<file path="config.mk">
export PLATFORM = ihp-sg13g2
export DESIGN_NAME = dram_port_arbiter
export DESIGN_NICKNAME = d
export VERILOG_FILES = /design/src/rtl/dram_port_arbiter.sv
export SDC_FILE = /design/constraint.sdc
export NUM_CORES = 1
export LEC_CHECK = 0
export BUFFER_PORTS_ARGS = -buffer_cell sg13g2_buf_2
export CAP_MARGIN = 20
export CORE_MARGIN = 18
export CORE_UTILIZATION = 36
export CTS_CLUSTER_SIZE = 7
export DETAILED_ROUTE_END_ITERATION = 8
export PLACE_DENSITY = 0.89
export SYNTH_ARGS = -nofsm -noshare
export SYNTH_HDL_FRONTEND = slang
export SYNTH_SLANG_ARGS = --single-unit
</file>
<file path="constraint.sdc">
create_clock -name Clock -period 2 [get_ports Clock]
set_input_delay 0.2 -clock Clock [delete_from_list [all_inputs] [get_ports Clock]]
set_output_delay 0.2 -clock Clock [all_outputs]
set_load 0.02 [all_outputs]
</file>
<file path="src/rtl/dram_port_arbiter.sv">
// dram_port_arbiter
//   Shares one Dram controller port between two bus masters. Port 0 (cache
//   controller, 68k path) has fixed priority; port 1 (DMA/video) is granted
//   after port 0 has won STARVE_LIMIT contested arbitrations in a row. A grant
//   covers one whole bus cycle (select/AS held low) and is never pre-empted.
//   GAP_CYCLES idle cycles follow each grant so the controller sees AS_L high.
//
// Ports
//   Clock, Reset_H             clock, synchronous active-high reset
//   P0_* / P1_* inputs         select, AS, WE, UDS, LDS, address, write data
//   P0_Dtack_L, P1_Dtack_L     Dtack routed back to the owning master (else 1)
//   Dram* outputs              request signals of the owner, inactive otherwise
//   DtackFromDram_L            Dtack from the Dram controller
//   Grant                      one-hot owner {P1,P0}, 00 = none
//   ArbState                   state encoding, for debug
module dram_port_arbiter #(
   parameter int STARVE_LIMIT = 4,
   parameter int GAP_CYCLES   = 1
) (
   input  logic        Clock,
   input  logic        Reset_H,
   input  logic        P0_Select_L,
   input  logic        P0_AS_L,
   input  logic        P0_WE_L,
   input  logic        P0_UDS_L,
   input  logic        P0_LDS_L,
   input  logic [31:0] P0_Address,
   input  logic [15:0] P0_DataOut,
   output logic        P0_Dtack_L,
   input  logic        P1_Select_L,
   input  logic        P1_AS_L,
   input  logic        P1_WE_L,
   input  logic        P1_UDS_L,
   input  logic        P1_LDS_L,
   input  logic [31:0] P1_Address,
   input  logic [15:0] P1_DataOut,
   output logic        P1_Dtack_L,
   output logic        DramSelect_L,
   output logic        DramAS_L,
   output logic        DramWE_L,
   output logic        DramUDS_L,
   output logic        DramLDS_L,
   output logic [31:0] DramAddress,
   output logic [15:0] DramDataOut,
   input  logic        DtackFromDram_L,
   output logic [1:0]  Grant,
   output logic [1:0]  ArbState
);

   typedef enum logic [1:0] {
      ST_IDLE   = 2'b00,
      ST_GRANT0 = 2'b01,
      ST_GRANT1 = 2'b10,
      ST_GAP    = 2'b11
   } state_t;

   localparam logic [3:0] STARVE_LIM = 4'(STARVE_LIMIT);
   // Gap counter counts down to zero, so a gap of N cycles loads N-1.
   localparam logic [2:0] GAP_LOAD   = 3'((GAP_CYCLES > 0) ? (GAP_CYCLES - 1) : 0);

   state_t      state_q, state_d;
   logic [3:0]  starve_cnt_q, starve_cnt_d;
   logic [2:0]  gap_cnt_q, gap_cnt_d;
   logic        req0, req1;

   assign req0 = !P0_Select_L && !P0_AS_L;
   assign req1 = !P1_Select_L && !P1_AS_L;

   // State register with starvation and gap counters
   always_ff @(posedge Clock) begin
      if (Reset_H) begin
         state_q      <= ST_IDLE;
         starve_cnt_q <= 4'd0;
         gap_cnt_q    <= 3'd0;
      end else begin
         state_q      <= state_d;
         starve_cnt_q <= starve_cnt_d;
         gap_cnt_q    <= gap_cnt_d;
      end
   end

   // Next-state logic: arbitration only in IDLE, release ends a grant
   always_comb begin
      state_d      = state_q;
      starve_cnt_d = starve_cnt_q;
      gap_cnt_d    = gap_cnt_q;
      case (state_q)
         ST_IDLE: begin
            if (req0 && req1) begin
               if (starve_cnt_q >= STARVE_LIM) begin
                  state_d      = ST_GRANT1;
                  starve_cnt_d = 4'd0;
               end else begin
                  state_d = ST_GRANT0;
                  // Port 1 lost a contest: count it, saturating at 15
                  if (starve_cnt_q != 4'd15) begin
                     starve_cnt_d = starve_cnt_q + 4'd1;
                  end else begin
                     starve_cnt_d = starve_cnt_q;
                  end
               end
            end else if (req0) begin
               state_d = ST_GRANT0;
            end else if (req1) begin
               state_d      = ST_GRANT1;
               starve_cnt_d = 4'd0;
            end else begin
               state_d = ST_IDLE;
            end
         end
         ST_GRANT0, ST_GRANT1: begin
            if ((state_q == ST_GRANT0) ? req0 : req1) begin
               state_d = state_q;
            end else if (GAP_CYCLES > 0) begin
               state_d   = ST_GAP;
               gap_cnt_d = GAP_LOAD;
            end else begin
               state_d   = ST_IDLE;
               gap_cnt_d = 3'd0;
            end
         end
         ST_GAP: begin
            if (gap_cnt_q == 3'd0) begin
               state_d = ST_IDLE;
            end else begin
               gap_cnt_d = gap_cnt_q - 3'd1;
            end
         end
         default: begin
            state_d = ST_IDLE;
         end
      endcase
   end

   // Output mux: owner's signals pass straight through, everything else inactive
   always_comb begin
      DramSelect_L = 1'b1;
      DramAS_L     = 1'b1;
      DramWE_L     = 1'b1;
      DramUDS_L    = 1'b1;
      DramLDS_L    = 1'b1;
      DramAddress  = 32'd0;
      DramDataOut  = 16'd0;
      P0_Dtack_L   = 1'b1;
      P1_Dtack_L   = 1'b1;
      case (state_q)
         ST_GRANT0: begin
            DramSelect_L = P0_Select_L;
            DramAS_L     = P0_AS_L;
            DramWE_L     = P0_WE_L;
            DramUDS_L    = P0_UDS_L;
            DramLDS_L    = P0_LDS_L;
            DramAddress  = P0_Address;
            DramDataOut  = P0_DataOut;
            P0_Dtack_L   = DtackFromDram_L;
         end
         ST_GRANT1: begin
            DramSelect_L = P1_Select_L;
            DramAS_L     = P1_AS_L;
            DramWE_L     = P1_WE_L;
            DramUDS_L    = P1_UDS_L;
            DramLDS_L    = P1_LDS_L;
            DramAddress  = P1_Address;
            DramDataOut  = P1_DataOut;
            P1_Dtack_L   = DtackFromDram_L;
         end
         default: begin
            DramSelect_L = 1'b1;
         end
      endcase
   end

   assign Grant    = {state_q == ST_GRANT1, state_q == ST_GRANT0};
   assign ArbState = state_q;

endmodule

</file>
== After elaboration in Yosys (flattened, before gate mapping) ==
Index checks and enable logic that the tools add are counted.

* $add $sub $neg: 2
* Magnitude comparators: 1
* Eq/ne operators: 9
* Muxes and demuxes: 25
* Reductions and logical operators: 15

{| class="wikitable"
|+ Operator list
! operator !! number
|-
| case mux 32 bit (2 select lines) || 1
|-
| case mux 16 bit (2 select lines) || 1
|-
| two-way mux 4 bit || 5
|-
| two-way mux 2 bit || 6
|-
| case mux 1 bit (2 select lines) || 5
|-
| two-way mux 3 bit || 2
|-
| != test 2 bit, second input constant || 3
|-
| case mux 2 bit (3 select lines) || 1
|-
| case mux 3 bit (2 select lines) || 1
|-
| adder 4 x 1 -> 4 bit, second input constant || 1
|-
| == test 2 bit, second input constant || 2
|-
| >= comparator 4 x 3 -> 1 bit, second input constant || 1
|-
| zero test 1 bit || 4
|-
| != test 4 bit, second input constant || 1
|-
| AND reduction 4 bit || 1
|-
| nonzero test 2 bit || 2
|-
| logical AND 1 bit || 3
|-
| zero test 3 bit || 1
|-
| two-way mux 1 bit || 3
|-
| != test 3 x 1 -> 1 bit, second input constant || 1
|-
| AND reduction 3 bit || 1
|-
| subtractor 3 x 1 -> 3 bit, second input constant || 1
|-
| == test 2 x 1 -> 1 bit, second input constant || 1
|-
| zero test 2 bit || 1
|-
| other kinds (3) || 3
|}

* Flip-flop bits (word level): 9
* Input port bits: 109
* Output and inout port bits: 59
* Logic and storage cells: 55

== Logic depth before layout (Yosys ltp) ==
Gate-level depths: netlist of run 1.

* Word-level depth: 6
* Gate-level depth with buffers: 5
* Gate-level depth less buffers: 4

== Worst setup path after synthesis of run 1 ==
No wires, ideal clock.

* Path kind: flip-flop to output port
* Start: register state_q[1], in the netlist ArbState[1]
* End: output port DramAddress[29]
* Data arrival time: 866 ps
* Data required time: 1800 ps
* Setup slack: 934 ps
* Stages on the path, launching flop included: 5
* Path buffers: 1
* Path through: dfrbpq_1 > nor2b_2 > buf_1 > a22oi_1 > inv_1

* Longest elaborated chain between the ends: 2
* Elaborated cells between the ends (all ways): 3
* Classes of those cells: eq/ne (2); mux (1)

{| class="wikitable"
|+ RTL lines
! element !! line !! text
|-
| start: declaration || 61 || <nowiki>state_t state_q, state_d;</nowiki>
|-
| start signal: assignment || 76 || <nowiki>state_q <= state_d;</nowiki>
|-
| == test 2 bit || - ||
|-
| named net Grant[1] || 46 || <nowiki>output logic [1:0] Grant,</nowiki>
|-
| case mux 32 bit (2 select lines) || 146 || <nowiki>case (state_q)</nowiki>
|-
| end: declaration || 43 || <nowiki>output logic [31:0] DramAddress,</nowiki>
|}

The timed path passes the listed nets, and every way through them passes these cells.

== Worst setup path in the final report of run 1 ==
* Start: register state_q[0], in the netlist ArbState[0]
* End: output port DramAddress[0]

* Longest elaborated chain between the ends: 2
* Elaborated cells between the ends (all ways): 3
* Classes of those cells: eq/ne (2); mux (1)

{| class="wikitable"
|+ RTL lines
! element !! line
|-
| == test 2 bit or == test 2 x 1 -> 1 bit (tied branches) || 146
|-
| case mux 32 bit (2 select lines) * || 146
|}

Mark *: on every way between the ends. The rest lies on a longest branch, timed or not.

==> results of run 1 <==
state kept, by name (all words and copies together) (netlist names):
name          count
starve_cnt_q      3
gap_cnt_q         3
ArbState          2
stage by stage:
step | area [um^2] | worst slack, ps | power [mW]
after floorplan | 1890 | 934 | 0.552
after global placement | 3430 | 697 | 0.806
after detailed placement | 3430 | 639 | 0.816
after CTS | 3470 | 450 | 0.906
after global routing | 3470 | 318 | 0.960
final | 3470 | 449 | 0.903
critical path: cells and delay by family (launching register included):
kind	cells	cell delay (ps)
buf+inv	5	670
simple gates	1	210
compound gates	1	110
flops	1	200
kinds of logic after synthesis:
group | after synthesis
AND/OR/NAND/NOR | 31
buffers and inverters | 72
other | 1
AO/OA/AOI/OAI | 65
flip-flops | 8
layout by cell type (no fill, tap or decap), drive strengths merged:
| cell | Yosys | final |
|---|---|---|
| or2 | 3 | 3 |
| tiehi | 1 | 8 |
| nor3 | 1 | 1 |
| a21oi | 4 | 4 |
| and4 | 1 | 1 |
| a22oi | 56 | 56 |
| nand3b | 2 | 2 |
| nand4 | 2 | 2 |
| nor2b | 2 | 2 |
| nand2 | 5 | 5 |
| inv | 60 | 60 |
| or4 | 1 | 1 |
| buf | 12 | 188 |
| dfrbpq | 8 | 8 |
| nand2b | 5 | 5 |
| and2 | 2 | 2 |
| a221oi | 3 | 3 |
| nor2 | 7 | 7 |
| o21ai | 2 | 2 |
how the worst min path moves through the flow:
stage,slack [ps],endpoint,cells after the start
2_1_floorplan,250,gap_cnt_q[1],1
3_3_place_gp,310,gap_cnt_q[2],1
3_5_place_dp,310,gap_cnt_q[2],1
4_1_cts,220,starve_cnt_q[0],2
5_1_grt,230,gap_cnt_q[1],2
6_report,220,starve_cnt_q[0],2
routing by layer:
layer / share of wire (%) / global-route usage (%) / vias up
Metal5: 0 / 0 / -
Metal4: 2.0 / 0.0852 / 0
Metal3: 47 / 15.8 / 49
Metal2: 51 / 25.5 / 784
Metal1: - / - / 963
report_power, final:
part	switching (mW)	total [mW]	internal [mW]
sequential	0.00674	0.233	0.226
clock	0.0331	0.0878	0.0547
combinational	0.338	0.582	0.244
final cells by class:
class	count	area, um^2	share of cell area, %
multi-input combinational	96	1000	28.9
timing repair buffer	185	1650	47.4
sequential	8	392	11.3
clock buffer	3	43.5	1.25
tie	8	58.1	1.67
inverter	60	328	9.46
==> impl_metrics.tcl, run 1 <==
set metrics [dict create \
    wl_per_cell_um 24.7 \
    final.setup.tns_ps 0 \
    finalHoldViolCount 0 \
    num-nets-final 471 \
    ctsRootBufferMaster "buf_4" \
    synth_comb_area_leader "compound AO/OA/AOI/OAI gates" \
    p_leak_nw 108 \
    vias 1796 \
    worst_pin_slew_ps 196 \
    end_kind "output pin" \
    antenna_cells 0 \
    dp_hpwl_um 7950 \
    antenna_found_initial 0 \
    synth-xor-area-share_pct 0 \
    via_per_inst 4.99 \
    grt_usage_pct 10.0 \
    finClkSkew_ps 0.164 \
    dr_wl_metal4_um 182 \
    crit_path_top_delay_cell "nor2b_2" \
    drv_fanout 0 \
    cts_setup_buffers 0 \
    crit_end "DramAddress[0]" \
    timing.hold.ws_ps 217 \
    wl_metal2_um 4540 \
    num_rows 18 \
    slew_headroom_pct 92.2 \
    setup_violations 0 \
    cp-startpoint "ArbState[0]" \
    dieArea_um2 11600 \
    worst_hold_path_type "in -> reg" \
    die_x_um 108 \
    netlist_top_cells_area "a22oi_1 33%, dfrbpq_1 21%, inv_1 17%, buf_2 3.0%, nand2b_1 2.5%" \
    grt_pass1_wl_um 12400 \
    netlist_area_um2 1840 \
    ys_seq_area_share_pct 21.3 \
    n_fill_cell 259 \
    grt_start_max_net_pins 9 \
    synth_area_leader_cell "a22oi_1" \
    yosysMostFrequentCell "inv_1" \
    vdd_drop_max_mv 1.80 \
    place_inst 357 \
    netlist_instances 177 \
    max_freq_mhz 645 \
    r2r-start "ArbState[0]" \
    rsz0062_at_grt "false" \
    power_density_nw_per_um2 260 \
    r2r_cells 6 \
    yosys_warnings 1 \
    crit_path_max_fanout 8 \
    synthMuxAreaShare_pct 0 \
    cp.arrival_ps 1350 \
    wl_metal3_um 4170 \
    cts_max_level 1 \
    chipHeight_um 108 \
    status "complete, no violations" \
    path_clk_slew_ps 30 \
    worstPathCellList "buf_1 -> nor2b_2 -> buf_1 -> buf_1 -> a22oi_1 -> inv_1 -> buf_2" \
    drt-initial-drc-count 92 \
    drtPass1Iterations 4 \
    cts_sinks 8 \
    finalWirelength_um 8890 \
    grt_pass1_vias 1749 \
    drc 0 \
    fin_crit_sh_pct 77.6 \
    core_um2 4830 \
    ys.flop_type "dfrbpq_1" \
    ios 168 \
    cts_buffers 3 \
    yosysTopAreaCellShare_pct 33.0 \
    drv_slew 0 \
    cp-start-kind "register" \
    critPathRequiredTime_ps 1800 \
    clock_path_buffers 2 \
    clk-insertion-delay-late_ps 160 \
    max_cap_viol_count 0 \
    place_congestion 0.636 \
    synth_compound_area_share_pct 38.3 \
    syn_area_per_cell_um2 10.4 \
    hold_start "Reset_H" \
    yosys.area_share.simple_pct 16.1 \
    netlist-cell-type-count 25 \
    stdcell_count 360 \
    slowest_delay_ps 210 \
    io_buffers 167 \
    period_needed_ps 1550 \
    drive_above_1_share_pct 49.2 \
    taps 0 \
    crit_type "reg -> out" \
    cts_tree "done" \
    synth_commonest_cells "59 x inv_1, 56 x a22oi_1, 8 x dfrbpq_1" \
    initial_core_util_pct 38.1 \
    ant_nets 0 \
    grt_overflow 0 \
    fin_util_pct 71.8 \
    crit_top_cell "buf_1" \
    cts_hold_buffers 0 \
    synth_chip_area_um2 1840 \
    areaGrowthSynthToFinish_pct 88.4 \
    ys_seq_elements 8 \
    cts_resized 0 \
    r2r-end "gap_cnt_q[1]" \
    rrSetupSlack_ps 880 \
]
(Power assumes the default switching activity.)
==> inputs of run 2 (changes only) <==
--- a/config.mk
+++ b/config.mk
@@ -7,11 +7,12 @@
 export LEC_CHECK = 0
 export BUFFER_PORTS_ARGS = -buffer_cell sg13g2_buf_2
 export CAP_MARGIN = 20
+export CORE_ASPECT_RATIO = 1.4
 export CORE_MARGIN = 18
-export CORE_UTILIZATION = 36
+export CORE_UTILIZATION = 33
 export CTS_CLUSTER_SIZE = 7
 export DETAILED_ROUTE_END_ITERATION = 8
-export PLACE_DENSITY = 0.89
+export PLACE_DENSITY = 0.82
 export SYNTH_ARGS = -nofsm -noshare
 export SYNTH_HDL_FRONTEND = slang
 export SYNTH_SLANG_ARGS = --single-unit
==> constraint.sdc (replaced) <==
create_clock -name Clock -period 1.6 [get_ports Clock]
set_input_delay 0.16 -clock Clock [delete_from_list [all_inputs] [get_ports Clock]]
set_output_delay 0.16 -clock Clock [all_outputs]
set_load 0.02 [all_outputs]
==> impl_metrics.tcl, run 2 (synthesized netlist as in run 1, its figures left out) <==
set metrics [dict create \
    status "complete, no violations" \
    initial_core_util_pct 33.7 \
    io_buffers 167 \
    stdcell_count 361 \
    final.setup.tns_ps 0 \
    vias 1866 \
    dp_slack_ps 411 \
    die_x_um 99.2 \
    end_kind "output pin" \
    cts_sinks 8 \
    grt_pass1_wl_um 12300 \
    ios 168 \
    finalWirelength_um 8860 \
    cts_max_level 1 \
    worst_hold_path_type "in -> reg" \
    drv_slew 0 \
    final_common_cell "buf_2" \
    worst_slack_ps 223 \
    finClkSkew_ps 3.20 \
    num-nets-final 472 \
    cp_num_buf_inv 4 \
    chipHeight_um 124 \
    grt_usage_pct 9.28 \
    crit_path_top_delay_cell "dfrbpq_1" \
    drt-initial-drc-count 166 \
    cp-start-kind "register" \
    wl_per_cell_um 24.6 \
    num_rows 23 \
    grt_pass1_vias 1717 \
    cts_setup_buffers 0 \
    worstPathCellList "nor2b_2 -> buf_8 -> buf_1 -> a22oi_1 -> inv_1 -> buf_2" \
    p_leak_nw 142 \
    setup_violations 0 \
    vdd_drop_max_mv 3.19 \
    place_congestion 0.578 \
    areaGrowthSynthToFinish_pct 89.6 \
    via_per_inst 5.17 \
    cp_top_family "buffers and inverters" \
    dp_hpwl_um 7950 \
    taps 0 \
    layout_common_cells "167 x buf_2, 59 x inv_1, 56 x a22oi_1, 18 x buf_1" \
    cts_tree "done" \
    ctsRootBufferMaster "buf_4" \
    ant_nets 0 \
    place_inst 358 \
    cts_hold_buffers 0 \
    crit_path_max_fanout 8 \
    max_freq_mhz 726 \
    grt_start_max_net_pins 9 \
    finalHoldViolCount 0 \
    worst_pin_slew_ps 183 \
    postPlaceCellArea_um2 3450 \
    design_area_um2 3490 \
    crit_type "reg -> out" \
    rsz0062_at_grt "false" \
    drive_above_1_share_pct 49.0 \
    slowest_delay_ps 260 \
    path_clk_slew_ps 40 \
    cp.arrival_ps 1220 \
    max_cap_viol_count 0 \
    timing.hold.ws_ps 170 \
    dieArea_um2 12300 \
    grt_overflow 0 \
    antenna_found_initial 0 \
    clk-insertion-delay-late_ps 170 \
    drc 0 \
    drv_fanout 0 \
    core_um2 5470 \
    n_fill_cell 328 \
    cts_resized 0 \
    drtPass1Iterations 4 \
    period_needed_ps 1380 \
    antenna_cells 0 \
    clock_path_buffers 2 \
    cts_buffers 3 \
    fin_crit_sh_pct 86.1 \
    critPathRequiredTime_ps 1440 \
    power_density_nw_per_um2 326 \
    slew_headroom_pct 92.7 \
]
run 2: cell types whose count changed in the layout (fill, tap and decap cells not counted), sizes merged:
| cell | previous run | this run |
|---|---|---|
| buf | 188 | 189 |
run 2: routing by layer:
layer   vias to the layer above  wire length (um)  track usage (%)
Metal1                      968                 -                -
Metal2                      853              5090             26.0
Metal3                       45              3520             12.2
Metal4                        0               254            0.347
Metal5                        -                 0                0
run 2: power by group:
part / internal, mW / switching [mW]
Combinational: 0.312 / 0.424
Sequential: 0.283 / 0.00664
Clock: 0.0685 / 0.0459
Total: 0.663 / 0.476
run 2: metrics by stage:
| step | total power [mW] | util, % |
|---|---|---|
| final | 1.14 | 63.9 |
| after global routing | 1.20 | 63.9 |
| after CTS | 1.14 | 63.9 |
| after detailed placement | 1.02 | 63.1 |
| after global placement | 1.01 | 63.1 |
| after floorplan | 0.690 | - |
run 2: cell type report:
type / count / area (um^2) / area share, %
tie: 8 / 58.1 / 1.66
inverter: 60 / 328 / 9.40
clock buffer: 3 / 43.5 / 1.25
sequential: 8 / 392 / 11.2
multi-input combinational: 96 / 1000 / 28.7
timing repair buffer: 186 / 1670 / 47.8
run 2: final timing paths:
| kind | start | end | slack (ps) | cells after the start |
|---|---|---|---|---|
| worst max register to register | ArbState[1] | gap_cnt_q[1] | 440 | 5 |
| worst min register to register | gap_cnt_q[0] | gap_cnt_q[0] | 330 | 2 |
| worst max-delay path | ArbState[1] | DramAddress[31] | 220 | 6 |
| worst min-delay path | Reset_H | starve_cnt_q[0] | 170 | 2 |
==> inputs of run 3 (changes only) <==
--- a/config.mk
+++ b/config.mk
@@ -7,7 +7,6 @@
 export LEC_CHECK = 0
 export BUFFER_PORTS_ARGS = -buffer_cell sg13g2_buf_2
 export CAP_MARGIN = 20
-export CORE_ASPECT_RATIO = 1.4
 export CORE_MARGIN = 18
 export CORE_UTILIZATION = 33
 export CTS_CLUSTER_SIZE = 7
==> impl_metrics.tcl, run 3 (synthesized netlist as in run 1, its figures left out) <==
set metrics [dict create \
    status "complete, no violations" \
    final.setup.tns_ps 0 \
    hold_depth 2 \
    wl_per_cell_um 24.7 \
    clock_path_buffers 2 \
    period_needed_ps 1410 \
    worst_slack_ps 193 \
    slew_headroom_pct 92.7 \
    via_per_inst 5.07 \
    ios 168 \
    cts_hold_buffers 0 \
    grt_overflow 0 \
    hold_start "Reset_H" \
    fin_crit_sh_pct 88.0 \
    final_common_cell "buf_2" \
    cp.arrival_ps 1250 \
    drt-initial-drc-count 122 \
    antenna_found_initial 0 \
    drc 0 \
    num_rows 19 \
    end_kind "output pin" \
    setup_violations 0 \
    seq_area_um2 392 \
    areaGrowthSynthToFinish_pct 90.4 \
    drv_fanout 0 \
    cts_resized 0 \
    layout_common_cells "167 x buf_2, 59 x inv_1, 56 x a22oi_1, 20 x buf_1" \
    multi_input_area_um2 1000 \
    cts_tree "done" \
    power_density_nw_per_um2 327 \
    cts_sinks 8 \
    crit_type "reg -> out" \
    vdd_drop_max_mv 4.21 \
    core_um2 5340 \
    worst_hold_path_type "in -> reg" \
    ctsRootBufferMaster "buf_4" \
    critPathRequiredTime_ps 1440 \
    p_leak_nw 136 \
    rsz0062_at_grt "false" \
    die_x_um 111 \
    dp_hpwl_um 8050 \
    finalWirelength_um 8960 \
    ant_nets 0 \
    finalHoldViolCount 0 \
    grt_pass1_wl_um 12400 \
    num-nets-final 474 \
    finClkSkew_ps 3.05 \
    max_cap_viol_count 0 \
    r2r-start "ArbState[1]" \
    grt_usage_pct 9.28 \
    design_area_um2 3510 \
    io_buffers 167 \
    timing.hold.ws_ps 178 \
    path_clk_slew_ps 40 \
    postPlaceCellArea_um2 3470 \
    cp-start-kind "register" \
    cts_max_level 1 \
    taps 0 \
    crit_path_max_fanout 8 \
    cts_buffers 3 \
    initial_core_util_pct 34.5 \
    dp_slack_ps 389 \
    r2r-end "gap_cnt_q[1]" \
    r2r_cells 5 \
    rrSetupSlack_ps 560 \
    cts_setup_buffers 0 \
    grt_start_max_net_pins 9 \
    dieArea_um2 12300 \
    max_freq_mhz 711 \
    chipHeight_um 111 \
    antenna_cells 0 \
    drtPass1Iterations 4 \
    n_fill_cell 312 \
    worst_pin_slew_ps 184 \
    min_to "starve_cnt_q[0]" \
    place_congestion 0.616 \
    drv_slew 0 \
    clk-insertion-delay-late_ps 170 \
    vias 1842 \
    grt_pass1_vias 1649 \
    drive_above_1_share_pct 48.8 \
]
[run 3: per-layer routing]
metal,wire [um],vias to the layer above,track usage (%),share of wire [%]
Metal5,0,-,0,0
Metal4,215,0,0.236,2.4
Metal3,3890,55,13.8,43
Metal2,4850,814,24.5,54
Metal1,-,973,-,-
[run 3: area by class of cell]
class                   instances  area share (%)
inverters                      60            9.36
clock buffers                   3            1.24
flip-flops and latches          8            11.2
tie cells                       8            1.65
multi-input cells              96            28.6
repair buffers                188            48.0
[run 3: worst max-delay path by stage]
| stage | startpoint | to | slack (ps) | cells after the start |
|---|---|---|---|---|
| 2_1_floorplan | ArbState[1] | DramAddress[29] | 570 | 4 |
| 3_3_place_gp | ArbState[0] | DramDataOut[3] | 430 | 6 |
| 3_5_place_dp | ArbState[1] | DramAddress[30] | 390 | 6 |
| 4_1_cts | ArbState[1] | DramAddress[30] | 200 | 6 |
| 5_1_grt | ArbState[1] | DramAddress[0] | 90 | 6 |
| 6_report | ArbState[1] | DramAddress[17] | 190 | 6 |
[run 3: critical path: stages, from the launching register on]
cell      delay, ps
dfrbpq_1        260
nor2b_2         250
buf_1           150
buf_1           170
a22oi_1         110
inv_1            40
buf_2           100
[run 3: where the power goes]
part / internal (mW) / switching [mW]
clock: 0.0687 / 0.0509
combinational: 0.314 / 0.423
sequential: 0.283 / 0.00821
[run 3: through the flow]
step	cells	utilization [%]	total power [mW]
finish	363	65.7	1.15
global placement	360	64.9	1.02
detailed placement	360	64.9	1.03
CTS	363	65.7	1.15
floorplan	184	-	0.690
global route	363	65.7	1.21
